**src/rtl/rr_mux_sel_arbiter_pkg.sv**
```systemverilog
`default_nettype none
// ============================================================================
// Module      : rr_mux_sel_pkg
// Description : Shared types, constants and helpers for the round-robin
//               select arbiter that drives a 4x1 mux select.
// Revision    : 1.0 - initial release
// ============================================================================
package rr_mux_sel_pkg;

    localparam int NUM_CH = 4;

    typedef logic [1:0] sel_t;
    typedef logic [3:0] req_t;

    typedef enum logic [0:0] {
        IDLE  = 1'b0,
        GRANT = 1'b1
    } state_t;

    // One-hot grant vector for a channel index
    function automatic req_t onehot(input sel_t s);
        return req_t'(1) << s;
    endfunction

endpackage
`default_nettype wire

```
**src/rtl/rr_mux_sel_arbiter_pick.sv**
```systemverilog
`default_nettype none
// ============================================================================
// Module      : rr_pick_next
// Description : Combinational rotate-priority encoder. Searches req starting
//               one past 'last' and wrapping, so 'last' has lowest priority.
//               With RR_MUX_SEL_FIXED_PRIO_EN defined, channel 0 is always
//               highest priority and 'last' is ignored.
// Revision    : 1.0 - initial release
// ============================================================================
module rr_pick_next
    import rr_mux_sel_pkg::*;
(
    input  logic [3:0] req,
    input  logic [1:0] last,
    output logic [1:0] pick,
    output logic       any
);

    assign any = |req;

`ifdef RR_MUX_SEL_FIXED_PRIO_EN
    logic w_unused_last;
    assign w_unused_last = ^last;

    // Lowest-numbered requester wins; scanning downward lets it overwrite
    always_comb begin
        pick = '0;
        for (int k = NUM_CH - 1; k >= 0; k--) begin
            if (req[k]) begin
                pick = sel_t'(k);
            end
        end
    end
`else
    sel_t w_idx;

    // Scan offsets from farthest to nearest so the nearest requester after
    // 'last' is the final assignment; offset NUM_CH wraps back onto 'last'
    always_comb begin
        pick  = '0;
        w_idx = '0;
        for (int k = NUM_CH; k >= 1; k--) begin
            w_idx = last + sel_t'(k);
            if (req[w_idx]) begin
                pick = w_idx;
            end
        end
    end
`endif

endmodule
`default_nettype wire

```
**src/rtl/rr_mux_sel_arbiter.sv**
```systemverilog
`default_nettype none
// ============================================================================
// Module      : rr_mux_sel_arbiter
// Description : Four-channel round-robin arbiter producing the select for a
//               downstream 4x1 mux. A grant lasts until the owner drops its
//               request or MAX_BEATS accepted beats, then rotates with no
//               bubble. All outputs come straight from registers.
//               Optional macro RR_MUX_SEL_FIXED_PRIO_EN selects fixed
//               priority (ch0 highest) instead of round-robin.
// Revision    : 1.0 - initial release
// ============================================================================
module rr_mux_sel_arbiter
    import rr_mux_sel_pkg::*;
#(
    parameter int MAX_BEATS = 4
)
(
    input  logic       clk,
    input  logic       rst_n,
    input  logic [3:0] req,
    input  logic       sel_ready,
    output logic [1:0] sel_mux,
    output logic       sel_valid,
    output logic [3:0] grant
);

    localparam int               CNT_W       = $clog2(MAX_BEATS + 1);
    localparam logic [CNT_W-1:0] C_LAST_BEAT = CNT_W'(MAX_BEATS - 1);

    state_t           state_q, state_d;
    sel_t             sel_q, sel_d;
    logic             valid_q, valid_d;
    req_t             grant_q, grant_d;
    sel_t             last_q, last_d;
    logic [CNT_W-1:0] cnt_q, cnt_d;

    sel_t             w_pick;
    logic             w_any;
    logic             w_beat;
    logic             w_end;

    // last_q equals the current owner while granted, so the same pointer
    // serves both first arbitration from IDLE and re-arbitration at a boundary
    rr_pick_next u_pick (
        .req  (req),
        .last (last_q),
        .pick (w_pick),
        .any  (w_any)
    );

    assign w_beat = valid_q & sel_ready;
    assign w_end  = !req[sel_q] || (w_beat && (cnt_q == C_LAST_BEAT));

    // Next-state: arbitrate from IDLE, count beats and hand over at grant end
    always_comb begin
        state_d = state_q;
        sel_d   = sel_q;
        valid_d = valid_q;
        grant_d = grant_q;
        last_d  = last_q;
        cnt_d   = cnt_q;
        case (state_q)
            IDLE: begin
                if (w_any) begin
                    state_d = GRANT;
                    sel_d   = w_pick;
                    valid_d = 1'b1;
                    grant_d = onehot(w_pick);
                    last_d  = w_pick;
                    cnt_d   = '0;
                end
            end
            GRANT: begin
                if (w_beat) begin
                    cnt_d = cnt_q + CNT_W'(1);
                end
                if (w_end) begin
                    if (w_any) begin
                        sel_d   = w_pick;
                        grant_d = onehot(w_pick);
                        last_d  = w_pick;
                        cnt_d   = '0;
                    end else begin
                        // sel_mux deliberately keeps its last value when idle
                        state_d = IDLE;
                        valid_d = 1'b0;
                        grant_d = '0;
                        cnt_d   = '0;
                    end
                end
            end
            default: begin
                state_d = IDLE;
                valid_d = 1'b0;
                grant_d = '0;
                cnt_d   = '0;
            end
        endcase
    end

    // State and output registers; reset makes channel 0 first in line
    always_ff @(posedge clk) begin
        if (!rst_n) begin
            state_q <= IDLE;
            sel_q   <= '0;
            valid_q <= 1'b0;
            grant_q <= '0;
            last_q  <= 2'd3;
            cnt_q   <= '0;
        end else begin
            state_q <= state_d;
            sel_q   <= sel_d;
            valid_q <= valid_d;
            grant_q <= grant_d;
            last_q  <= last_d;
            cnt_q   <= cnt_d;
        end
    end

    assign sel_mux   = sel_q;
    assign sel_valid = valid_q;
    assign grant     = grant_q;

endmodule
`default_nettype wire

```
**config.mk**
```make
export PLATFORM = ihp-sg13g2
export DESIGN_NAME = rr_mux_sel_arbiter
export DESIGN_NICKNAME = d
export VERILOG_FILES = /design/src/rtl/rr_mux_sel_arbiter_pkg.sv /design/src/rtl/rr_mux_sel_arbiter_pick.sv /design/src/rtl/rr_mux_sel_arbiter.sv
export SDC_FILE = /design/constraint.sdc
export NUM_CORES = 1
export LEC_CHECK = 0
export ABC_AREA = 0
export BUFFER_PORTS_ARGS = -buffer_cell sg13g2_buf_2
export CORE_AREA = 24 24 87 90
export DETAILED_ROUTE_END_ITERATION = 7
export DIE_AREA = 0 0 111 114
export PLACE_DENSITY = 0.53
export SETUP_SLACK_MARGIN = 0.15
export SLEW_MARGIN = 20
export SYNTH_ARGS = -nofsm -noshare
export SYNTH_HDL_FRONTEND = slang
export SYNTH_SLANG_ARGS = --single-unit
```
**constraint.sdc**
```tcl
create_clock -name clk -period 2.9 [get_ports clk]
set_clock_uncertainty 0.1 [all_clocks]
set_input_delay 0.435 -clock clk [delete_from_list [all_inputs] [get_ports clk]]
set_output_delay 0.435 -clock clk [all_outputs]
set_load 0.01 [all_outputs]
```
; Yosys cells after proc, flatten, opt, wreduce, memory -nomap -nowiden
; Cells that the tools add are included.
[op_classes]
addsub = 4
n_lt_le_gt_ge = 5
eq_ne = 5
n_shift = 1
muxes = 35
bitwise = 2
reduce_logical = 7
[ops]
columns = operator, n
row1 = two-way mux 2 bit, 8
row2 = < comparator 2 x 3 -> 1 bit (second input constant), 5
row3 = two-way mux 4 bit, 3
row4 = binary-select mux 1 bit (select 2 bit), 5
row5 = two-way mux 1 bit, 10
row6 = two-way mux 3 bit, 3
row7 = one-hot mux 2 bit (2 select lines), 2
row8 = one-hot mux 4 bit (2 select lines), 1
row9 = one-hot mux 3 bit (2 select lines), 1
row10 = adder 2 bit (second input constant), 2
row11 = != test 2 x 1 -> 1 bit (second input constant), 2
row12 = one-hot mux 1 bit (2 select lines), 2
row13 = AND reduction 2 bit, 2
row14 = OR reduction 4 bit, 1
row15 = left shift 1 x 2 -> 4 bit (first input constant), 1
row16 = adder 3 x 1 -> 3 bit (second input constant), 1
row17 = == test 3 x 2 -> 1 bit (second input constant), 1
row18 = != test 3 x 1 -> 1 bit (second input constant), 1
row19 = AND reduction 3 bit, 1
row20 = adder 2 x 1 -> 2 bit (second input constant), 1
row21 = != test 2 bit (second input constant), 1
row22 = bitwise AND 1 bit, 1
row23 = logical AND 1 bit, 1
row24 = zero test 1 bit, 1
row25 = other kinds (2), 2
[totals]
regBits = 13
inputBits = 7
output_inout_bits = 7
word_cells = 65

; Depth between registers and ports, before layout
; Gate-level depths: netlist (run 1).
[depth]
ltp_word = 10
mapped_depth = 6
depth_no_buf = 5

; By module
; From an unflattened synthesis (run 1), not the netlist that was laid out.
[hier_totals]
cells_unflattened = 90
area_unflattened_um2 = 1357.1
[by_module_without_submodules]
columns = mod, instances, cells_each, area_per_inst_um2, seq_area_each_um2
row1 = rr_mux_sel_arbiter, 1, 75, 1215.6, 636.9
row2 = rr_pick_next, 1, 15, 141.5, 0.0

; Least setup slack after synthesis (run 1)
; Ideal clock, no wire load.
[synth_path]
path_kind = in2reg
startpoint = input port req[1]
endpoint = register sel_q[0], in the netlist sel_mux[0]
setup_ns = 0.119
arrival_ns = 1.142
path_slack_ns = 1.540
path_stages = 6
n_path_buf = 1
path_cell_list = mux2_1 a22oi_1 buf_4 o21ai_1 nand2b_1 and3_1
[synth_between]
elab_chain_cells = 9
elab_cells_between_ends = 21
[synth_rtl]
columns = element, line_no
row1 = "start, declared", rr_mux_sel_arbiter.sv:20  ; input logic [3:0] req,
row2 = binary-select mux 1 bit (select 2 bit), rr_mux_sel_arbiter_pick.sv:44  ; if (req[w_idx]) begin
row3 = two-way mux 1 bit (not written as such), rr_mux_sel_arbiter_pick.sv:44
row4 = two-way mux 2 bit (4 in a row), rr_mux_sel_arbiter_pick.sv:44
row5 = two-way mux 2 bit, "rr_mux_sel_arbiter.sv:64, rr_mux_sel_arbiter.sv:78"
row6 = two-way mux 2 bit, rr_mux_sel_arbiter.sv:77  ; if (w_end) begin
row7 = one-hot mux 2 bit (2 select lines), rr_mux_sel_arbiter.sv:62  ; case (state_q)
row8 = "end signal, assigned", rr_mux_sel_arbiter.sv:112  ; sel_q <= sel_d;
row9 = "end, declared", rr_mux_sel_arbiter.sv:31  ; sel_t sel_q, sel_d;
; Parallel ways exist; a longest one is shown, timed or not. The select of a mux whose other input is x is not followed.
; A chain may end at the register's enable or synchronous reset.

; Final worst setup path (run 1)
[layout_path]
startpoint = input port req[1]
endpoint = register grant_q[0], in the netlist grant[0]
[layout_between]
elab_chain_cells = 10
elab_cells_between_ends = 25
[layout_rtl]
columns = element, line_no
row1 = binary-select mux 1 bit (select 2 bit), rr_mux_sel_arbiter_pick.sv:44
row2 = two-way mux 1 bit (not written as such), rr_mux_sel_arbiter_pick.sv:44
row3 = two-way mux 2 bit (4 in a row), rr_mux_sel_arbiter_pick.sv:44
row4 = left shift 1 x 2 -> 4 bit, rr_mux_sel_arbiter_pkg.sv:22  ; return req_t'(1) << s;
row5 = two-way mux 4 bit, rr_mux_sel_arbiter.sv:78  ; if (w_any) begin
row6 = two-way mux 4 bit, rr_mux_sel_arbiter.sv:77
row7 = one-hot mux 4 bit (2 select lines), rr_mux_sel_arbiter.sv:62
row8 = "end signal, assigned", rr_mux_sel_arbiter.sv:114  ; grant_q <= grant_d;
row9 = "end, declared", rr_mux_sel_arbiter.sv:33  ; req_t grant_q, grant_d;
; Parallel ways exist; a longest one is shown, timed or not. The select of a mux whose other input is x is not followed.

==> results.json, run 1 <==
{
  "drt_first_pass_iters": 4,
  "gr-total-overflow": 0,
  "dieHeight_um": 114,
  "start_kind": "primary input",
  "worstMarginPinSlew_ns": 0.3238,
  "grt_pass1_wl_um": 3715,
  "die_area_um2": 12650,
  "setup-violations-final": 0,
  "placed_area_um2": 1526,
  "rr_worst_depth": 5,
  "postCtsSetupBuffers": 0,
  "hold_buffers": 0,
  "netlist_area_um2": 1335,
  "end_kind": "register",
  "critical_path_arrival_ns": 1.43,
  "required_ns": 2.85,
  "htreeDepth": 1,
  "nNetsFinal": 123,
  "drv_slew": 0,
  "drt-initial-drc-count": 42,
  "min_period_ns": 1.479,
  "worst-setup-path-type": "primary input to register",
  "period_share": 0.5099,
  "first_global_vias": 649,
  "areaGrowthSynthToFinish_pct": 16.71,
  "root_buffer": "buf_2",
  "cp_common_cell": "o21ai_1",
  "synth_cell_type_count": 24,
  "cpPeakStageDelay_ns": 0.26,
  "antenna_cells": 0,
  "gp_congestion": 0.5085,
  "worstPathMaxFanout": 7,
  "crit_path_cell_trace": "buf_2 -> mux2_1 -> a22oi_1 -> o21ai_1 -> nand2b_1 -> o21ai_1",
  "slowest_stage": "o21ai_1",
  "tritoncts": "done",
  "grt_max_degree": 8,
  "postSynthCellCount": 87,
  "maxCapViolations": 0,
  "stdcell_count": 115,
  "seqCellArea_um2": 636.9,
  "final_util": 0.4098,
  "yosys_register_bits": 13,
  "detail-route-antenna-nets": 0,
  "path_clk_slew_ns": 0.08,
  "clock_path_buffers": 2,
  "wirelength_um": 2303,
  "track_usage": 0.02695,
  "relSlewSlack": 0.8709,
  "antenna_found_initial": 0,
  "io-pin-count": 14,
  "yosysSeqAreaShare": 0.4769,
  "r2r_setup_slack_ns": 1.45,
  "cts_resized": 0,
  "drive_gt1_frac": 0.1652,
  "route.vias.total": 622,
  "dp.cells": 111,
  "drc": 0,
  "drv_fanout": 0,
  "num_rows": 16,
  "start_util": 0.3511,
  "design_area_um2": 1559,
  "setup_tns_ns": 0,
  "hold_violations": 0,
  "numCtsBuffers": 3,
  "power_density_nw_per_um2": 249.8,
  "status": "finished clean",
  "rsz0062_at_grt": "no",
  "fillers": 252,
  "p_total_uw": 389.3,
  "whs_path_depth": 2,
  "core_area_um2": 3803,
  "hp-class": "register to register",
  "die_w_um": 111,
  "tapCellCount": 0,
  "timing.fmax_mhz": 676.2,
  "hpwl_um": 1852,
  "p_leak_nw": 144.8,
  "wire_per_inst_um": 20.03,
  "viasPerCell": 5.409,
  "syn_area_per_cell_um2": 15.35,
  "port_buffers": 13,
  "cts_num_sinks": 13,
  "clock_latency_ns": 0.18,
  "multi_input_area_um2": 647.7,
  "irDropWorstVdd_v": 0.001491,
  "ys_warn_count": 1
}
sequential cells by signal, indices dropped and copies added, names as in the netlist:
| name | count |
|---|---|
| sel_valid | 1 |
| state_q | 1 |
| sel_mux | 2 |
| grant | 4 |
| cnt_q | 3 |
| last_q | 2 |
path summary, 6_finish.rpt:
path,startpoint,to
worst max register to register,sel_mux[1]$_SDFFE_PN0P_,grant[0]$_SDFFE_PN0P_
worst min register to register,cnt_q[2]$_SDFFE_PN0P_,cnt_q[2]$_SDFFE_PN0P_
worst max-delay path,req[1],grant[0]$_SDFFE_PN0P_
worst min-delay path,cnt_q[2]$_SDFFE_PN0P_,cnt_q[2]$_SDFFE_PN0P_
critical path: cells and delay by family:
family,cells,cell delay [ns]
AOI/OAI and AO/OA,3,0.61
buffers and inverters,1,0.09
muxes,1,0.12
and+or+nand+nor,1,0.18
per-layer routing:
metal	global-route usage	part of all wire	wire [µm]	vias up
Metal1	-	-	-	354
Metal2	0.06055	0.49	1124	266
Metal3	0.04859	0.51	1168	2
Metal4	0	0.0043	10	0
Metal5	0	0	0	-
layout make-up:
cell class | instances | share of cell area
inverters | 4 | 0.01397
repair buffers | 14 | 0.08033
multi-input cells | 67 | 0.4156
flip-flops and latches | 13 | 0.4086
tie cells | 13 | 0.06054
clock buffers | 3 | 0.01746
clock inverters | 1 | 0.003492
cells in the final DEF, fill, tap and decap left out:
cell and count:
a21oi_1 6, nand3_1 4, inv_1 5, nand2b_1 4, mux2_1 2, dfrbpq_1 13
buf_1 1, and2_2 1, nand4_1 2, nor3_1 3, a22oi_1 1, nor4_2 1
and3_1 1, nor4_1 1, nand2_1 6, and3_2 1, o21ai_1 13, or2_1 1
a21o_1 4, nor2b_1 5, tiehi 13, nor2_1 6, buf_2 16, and2_1 5
per-stage QoR:
stage                     worst slack, ns  hold WS [ns]
after detailed placement            1.227        0.1657
after global placement              1.215        0.1675
after floorplan                     1.540        0.1495
final                               1.421        0.1862
after global routing                1.306        0.2160
after CTS                           1.420        0.1874
cells in the mapped netlist:
library cell | n | area share
nor2_1 | 6 | 0.033
tiehi | 1 | 0.0054
buf_4 | 1 | 0.011
nand4_1 | 2 | 0.016
buf_1 | 1 | 0.0054
and3_2 | 1 | 0.0095
nor4_2 | 1 | 0.016
inv_1 | 4 | 0.016
nand3_1 | 4 | 0.027
and3_1 | 1 | 0.0095
nor4_1 | 1 | 0.0082
o21ai_1 | 13 | 0.088
or2_1 | 1 | 0.0068
dfrbpq_1 | 13 | 0.48
and2_1 | 5 | 0.034
mux2_1 | 2 | 0.027
a21o_1 | 4 | 0.038
nor3_1 | 3 | 0.020
nand2b_1 | 4 | 0.027
a22oi_1 | 1 | 0.0081
and2_2 | 1 | 0.0082
nand2_1 | 6 | 0.033
a21oi_1 | 6 | 0.041
nor2b_1 | 5 | 0.034
power breakdown:
| group | switching, mW | internal [mW] | total [mW] |
|---|---|---|---|
| clock network | 0.0375 | 0.0219 | 0.0596 |
| registers | 0.00793 | 0.259 | 0.267 |
| logic | 0.0345 | 0.0287 | 0.0632 |
| total | 0.0799 | 0.309 | 0.389 |
cell families after synthesis:
group,Yosys count,synth area share
flip-flops,13,0.4769
AND/OR/NAND/NOR,41,0.2826
multiplexers,2,0.02717
buffers and inverters,6,0.03261
AO/OA/AOI/OAI,24,0.1752
other,1,0.005435
Note: power is estimated with default switching activity, not from simulation.
==> run 2: changes to the inputs <==
--- a/config.mk
+++ b/config.mk
@@ -5,12 +5,12 @@
 export SDC_FILE = /design/constraint.sdc
 export NUM_CORES = 1
 export LEC_CHECK = 0
-export ABC_AREA = 0
+export ABC_AREA = 1
 export BUFFER_PORTS_ARGS = -buffer_cell sg13g2_buf_2
 export CORE_AREA = 24 24 87 90
 export DETAILED_ROUTE_END_ITERATION = 7
 export DIE_AREA = 0 0 111 114
-export PLACE_DENSITY = 0.53
+export PLACE_DENSITY = 0.58
 export SETUP_SLACK_MARGIN = 0.15
 export SLEW_MARGIN = 20
 export SYNTH_ARGS = -nofsm -noshare
==> constraint.sdc (replaced) <==
create_clock -name clk -period 1.5 [get_ports clk]
set_clock_uncertainty 0.1 [all_clocks]
set_input_delay 0.225 -clock clk [delete_from_list [all_inputs] [get_ports clk]]
set_output_delay 0.225 -clock clk [all_outputs]
set_load 0.01 [all_outputs]
==> run 2 against run 1 <==
Sequential power up 150%; non-clock buffer count unchanged; die area unchanged; final cell count up 27%; register-to-register slack worse by 1.2 ns; largest cell class unchanged; largest power group unchanged.
==> results.json, run 2 <==
{
  "largest_register_ffs": 4,
  "drt_first_pass_iters": 4,
  "clock_path_buffers": 2,
  "slowest_stage": "dfrbpq_2",
  "drv_slew": 0,
  "drive_gt1_frac": 0.1986,
  "wire_per_inst_um": 18.63,
  "num_rows": 16,
  "antenna_cells": 0,
  "postSynthCellCount": 117,
  "worst-setup-path-type": "register to register",
  "gr-total-overflow": 0,
  "seqCellArea_um2": 638.7,
  "r2r-start": "last_q[0]$_SDFFE_PN1P_",
  "grt_max_degree": 8,
  "p_leak_nw": 129.9,
  "r2r_setup_slack_ns": 0.29,
  "worstMarginPinSlew_ns": 0.2622,
  "start_kind": "register",
  "first_global_vias": 798,
  "final_cell_mix": "nand2_1 (32), buf_2 (17), inv_1 (13), tiehi (13)",
  "pre_cts_ws_ns": 0.2188,
  "critical_path_arrival_ns": 1.15,
  "synth_simple_gate_area_share": 0.3923,
  "worstHoldStart": "rst_n",
  "port_buffers": 13,
  "crit_path_cell_trace": "buf_2 -> nand2_1 -> nand2_1 -> nand2_2 -> nand2_1 -> nand2_2 -> nand2_2 -> nand2_2 -> nand2_2 -> nand2_2 -> a21oi_1",
  "setup_ws_ns": 0.2876,
  "cts_resized": 0,
  "drt-initial-drc-count": 83,
  "netlist_top_cells_count": "nand2_1 (33), dfrbpq_1 (13), a21oi_1 (12), inv_1 (12), nor2_1 (10)",
  "drc": 0,
  "cts_num_sinks": 13,
  "dieHeight_um": 114,
  "placed_area_um2": 1696,
  "hold_slack_ns": 0.1416,
  "maxCapViolations": 0,
  "detail-route-antenna-nets": 0,
  "required_ns": 1.44,
  "viasPerCell": 5.500,
  "rsz0062_at_grt": "no",
  "synth.area.top_cells": "dfrbpq_1 (42%), nand2_1 (16%), a21oi_1 (7.2%)",
  "rr_endpoint": "sel_mux[0]$_SDFFE_PN0P_",
  "min_period_ns": 1.212,
  "tritoncts": "done",
  "tapCellCount": 0,
  "path_clk_slew_ns": 0.08,
  "hp-class": "primary input to register",
  "synth_mux_area_frac": 0,
  "hpwl_um": 2294,
  "wirelength_um": 2720,
  "hold_buffers": 0,
  "yosysSeqAreaShare": 0.4224,
  "yosys_most_used_dff": "dfrbpq_1",
  "synth_compound_area_frac": 0.1119,
  "metal4WireLength_um": 56,
  "period_share": 0.8083,
  "power_density_nw_per_um2": 796.6,
  "cpPeakStageDelay_ns": 0.24,
  "track_usage": 0.03270,
  "whs_endpoint": "last_q[1]$_SDFFE_PN1P_",
  "relSlewSlack": 0.8954,
  "io-pin-count": 14,
  "setup_tns_ns": 0,
  "clock_latency_ns": 0.17,
  "root_buffer": "buf_2",
  "yosysMostFrequentCell": "nand2_1",
  "core_area_um2": 3803,
  "design_area_um2": 1736,
  "areaGrowthSynthToFinish_pct": 15.16,
  "yosysTopAreaCellShare": 0.4224,
  "nNetsFinal": 154,
  "cp_top_family": "simple AND/OR/NAND/NOR gates",
  "route.vias.total": 803,
  "drv_fanout": 0,
  "netlist_area_um2": 1508,
  "antenna_found_initial": 0,
  "worstPathMaxFanout": 6,
  "end_kind": "register",
  "setup-violations-final": 0,
  "numCtsBuffers": 3,
  "die_w_um": 111,
  "final_common_cell": "nand2_1",
  "htreeDepth": 1,
  "synth_xor_area_frac": 0.009627,
  "status": "finished clean",
  "gp_congestion": 0.4920,
  "cp_common_cell": "nand2_2",
  "yosys_register_bits": 13,
  "hold_violations": 0,
  "crit_buf_inv": 1,
  "synth_comb_area_leader": "simple AND/OR/NAND/NOR gates",
  "start_util": 0.3965,
  "fillers": 259,
  "syn_area_per_cell_um2": 12.89,
  "multi_input_area_um2": 778.4,
  "irDropWorstVdd_v": 0.007505,
  "die_area_um2": 12650,
  "rr_worst_depth": 11,
  "postCtsSetupBuffers": 0,
  "grt_pass1_wl_um": 4557,
  "whs_path_depth": 2,
  "synth_cell_type_count": 20,
  "ys_warn_count": 1,
  "yosysTopAreaCell": "dfrbpq_1",
  "metal3_length_um": 1218,
  "timing.fmax_mhz": 824.8,
  "route.layer.metal2.wl_um": 1445,
  "final_util": 0.4566
}
-- run 2: cell count changes in the layout (fill, tap and decap cells not counted), moves of 4 or more --
cell	previous run	this run
inv_1	5	13
nand2_1	6	32
a21oi_1	6	12
nand3_1	4	9
a21o_1	4	0
nand2_2	0	8
nor2b_1	5	1
o21ai_1	13	5
nor2_1	6	10
and2_1	5	1
-- run 2: cell families (layout without fill, tap and decap cells) --
group	after synthesis	count (layout)
compound gates	18	18
buf+inv	13	30
flops	13	13
xor+xnor	1	1
other cells	1	13
simple gates	71	71
-- run 2: worst max path at each step --
| stage | from | end | slack (ns) | cells past startpoint |
|---|---|---|---|---|
| after floorplan | last_q[0]$_SDFFE_PN1P_ | grant[0]$_SDFFE_PN0P_ | 0.45 | 9 |
| after global placement | req[1] | last_q[1]$_SDFFE_PN1P_ | 0.20 | 7 |
| after detailed placement | last_q[0]$_SDFFE_PN1P_ | sel_mux[0]$_SDFFE_PN0P_ | 0.22 | 11 |
| after CTS | last_q[0]$_SDFFE_PN1P_ | sel_mux[0]$_SDFFE_PN0P_ | 0.19 | 11 |
| after global routing | sel_mux[0]$_SDFFE_PN0P_ | sel_mux[1]$_SDFFE_PN0P_ | 0.14 | 9 |
| final | last_q[0]$_SDFFE_PN1P_ | sel_mux[0]$_SDFFE_PN0P_ | 0.29 | 11 |
-- run 2: worst reg2reg max path, stage by stage (launching register included) --
cell and delay, ns:
dfrbpq_2 0.24, buf_2 0.12, nand2_1 0.09, nand2_1 0.07, nand2_2 0.06, nand2_1 0.05, nand2_2 0.07, nand2_2 0.05
nand2_2 0.05, nand2_2 0.05, nand2_2 0.06, a21oi_1 0.08
-- run 2: layer usage --
layer	up-vias	part of all wire	track usage
Metal5	-	0	0
Metal4	0	0.021	0
Metal3	12	0.45	0.04945
Metal2	362	0.53	0.08639
Metal1	429	-	-
-- run 2: per-stage QoR --
step | std cells | total power, mW
after global routing | 146 | 1.500
after floorplan | 129 | 1.123
after global placement | 142 | 1.262
after detailed placement | 142 | 1.278
final | 146 | 1.383
after CTS | 146 | 1.389
-- run 2: area by class of cell --
type,count,area share
flip-flops and latches,13,0.3678
inverters,12,0.03762
multi-input cells,90,0.4483
clock inverters,1,0.003135
tie cells,13,0.05434
repair buffers,14,0.07315
clock buffers,3,0.01567
-- run 2: report_power, final --
| part | internal, mW | switching [mW] |
|---|---|---|
| clock network | 0.0422 | 0.0695 |
| registers | 0.601 | 0.0641 |
| logic | 0.237 | 0.369 |
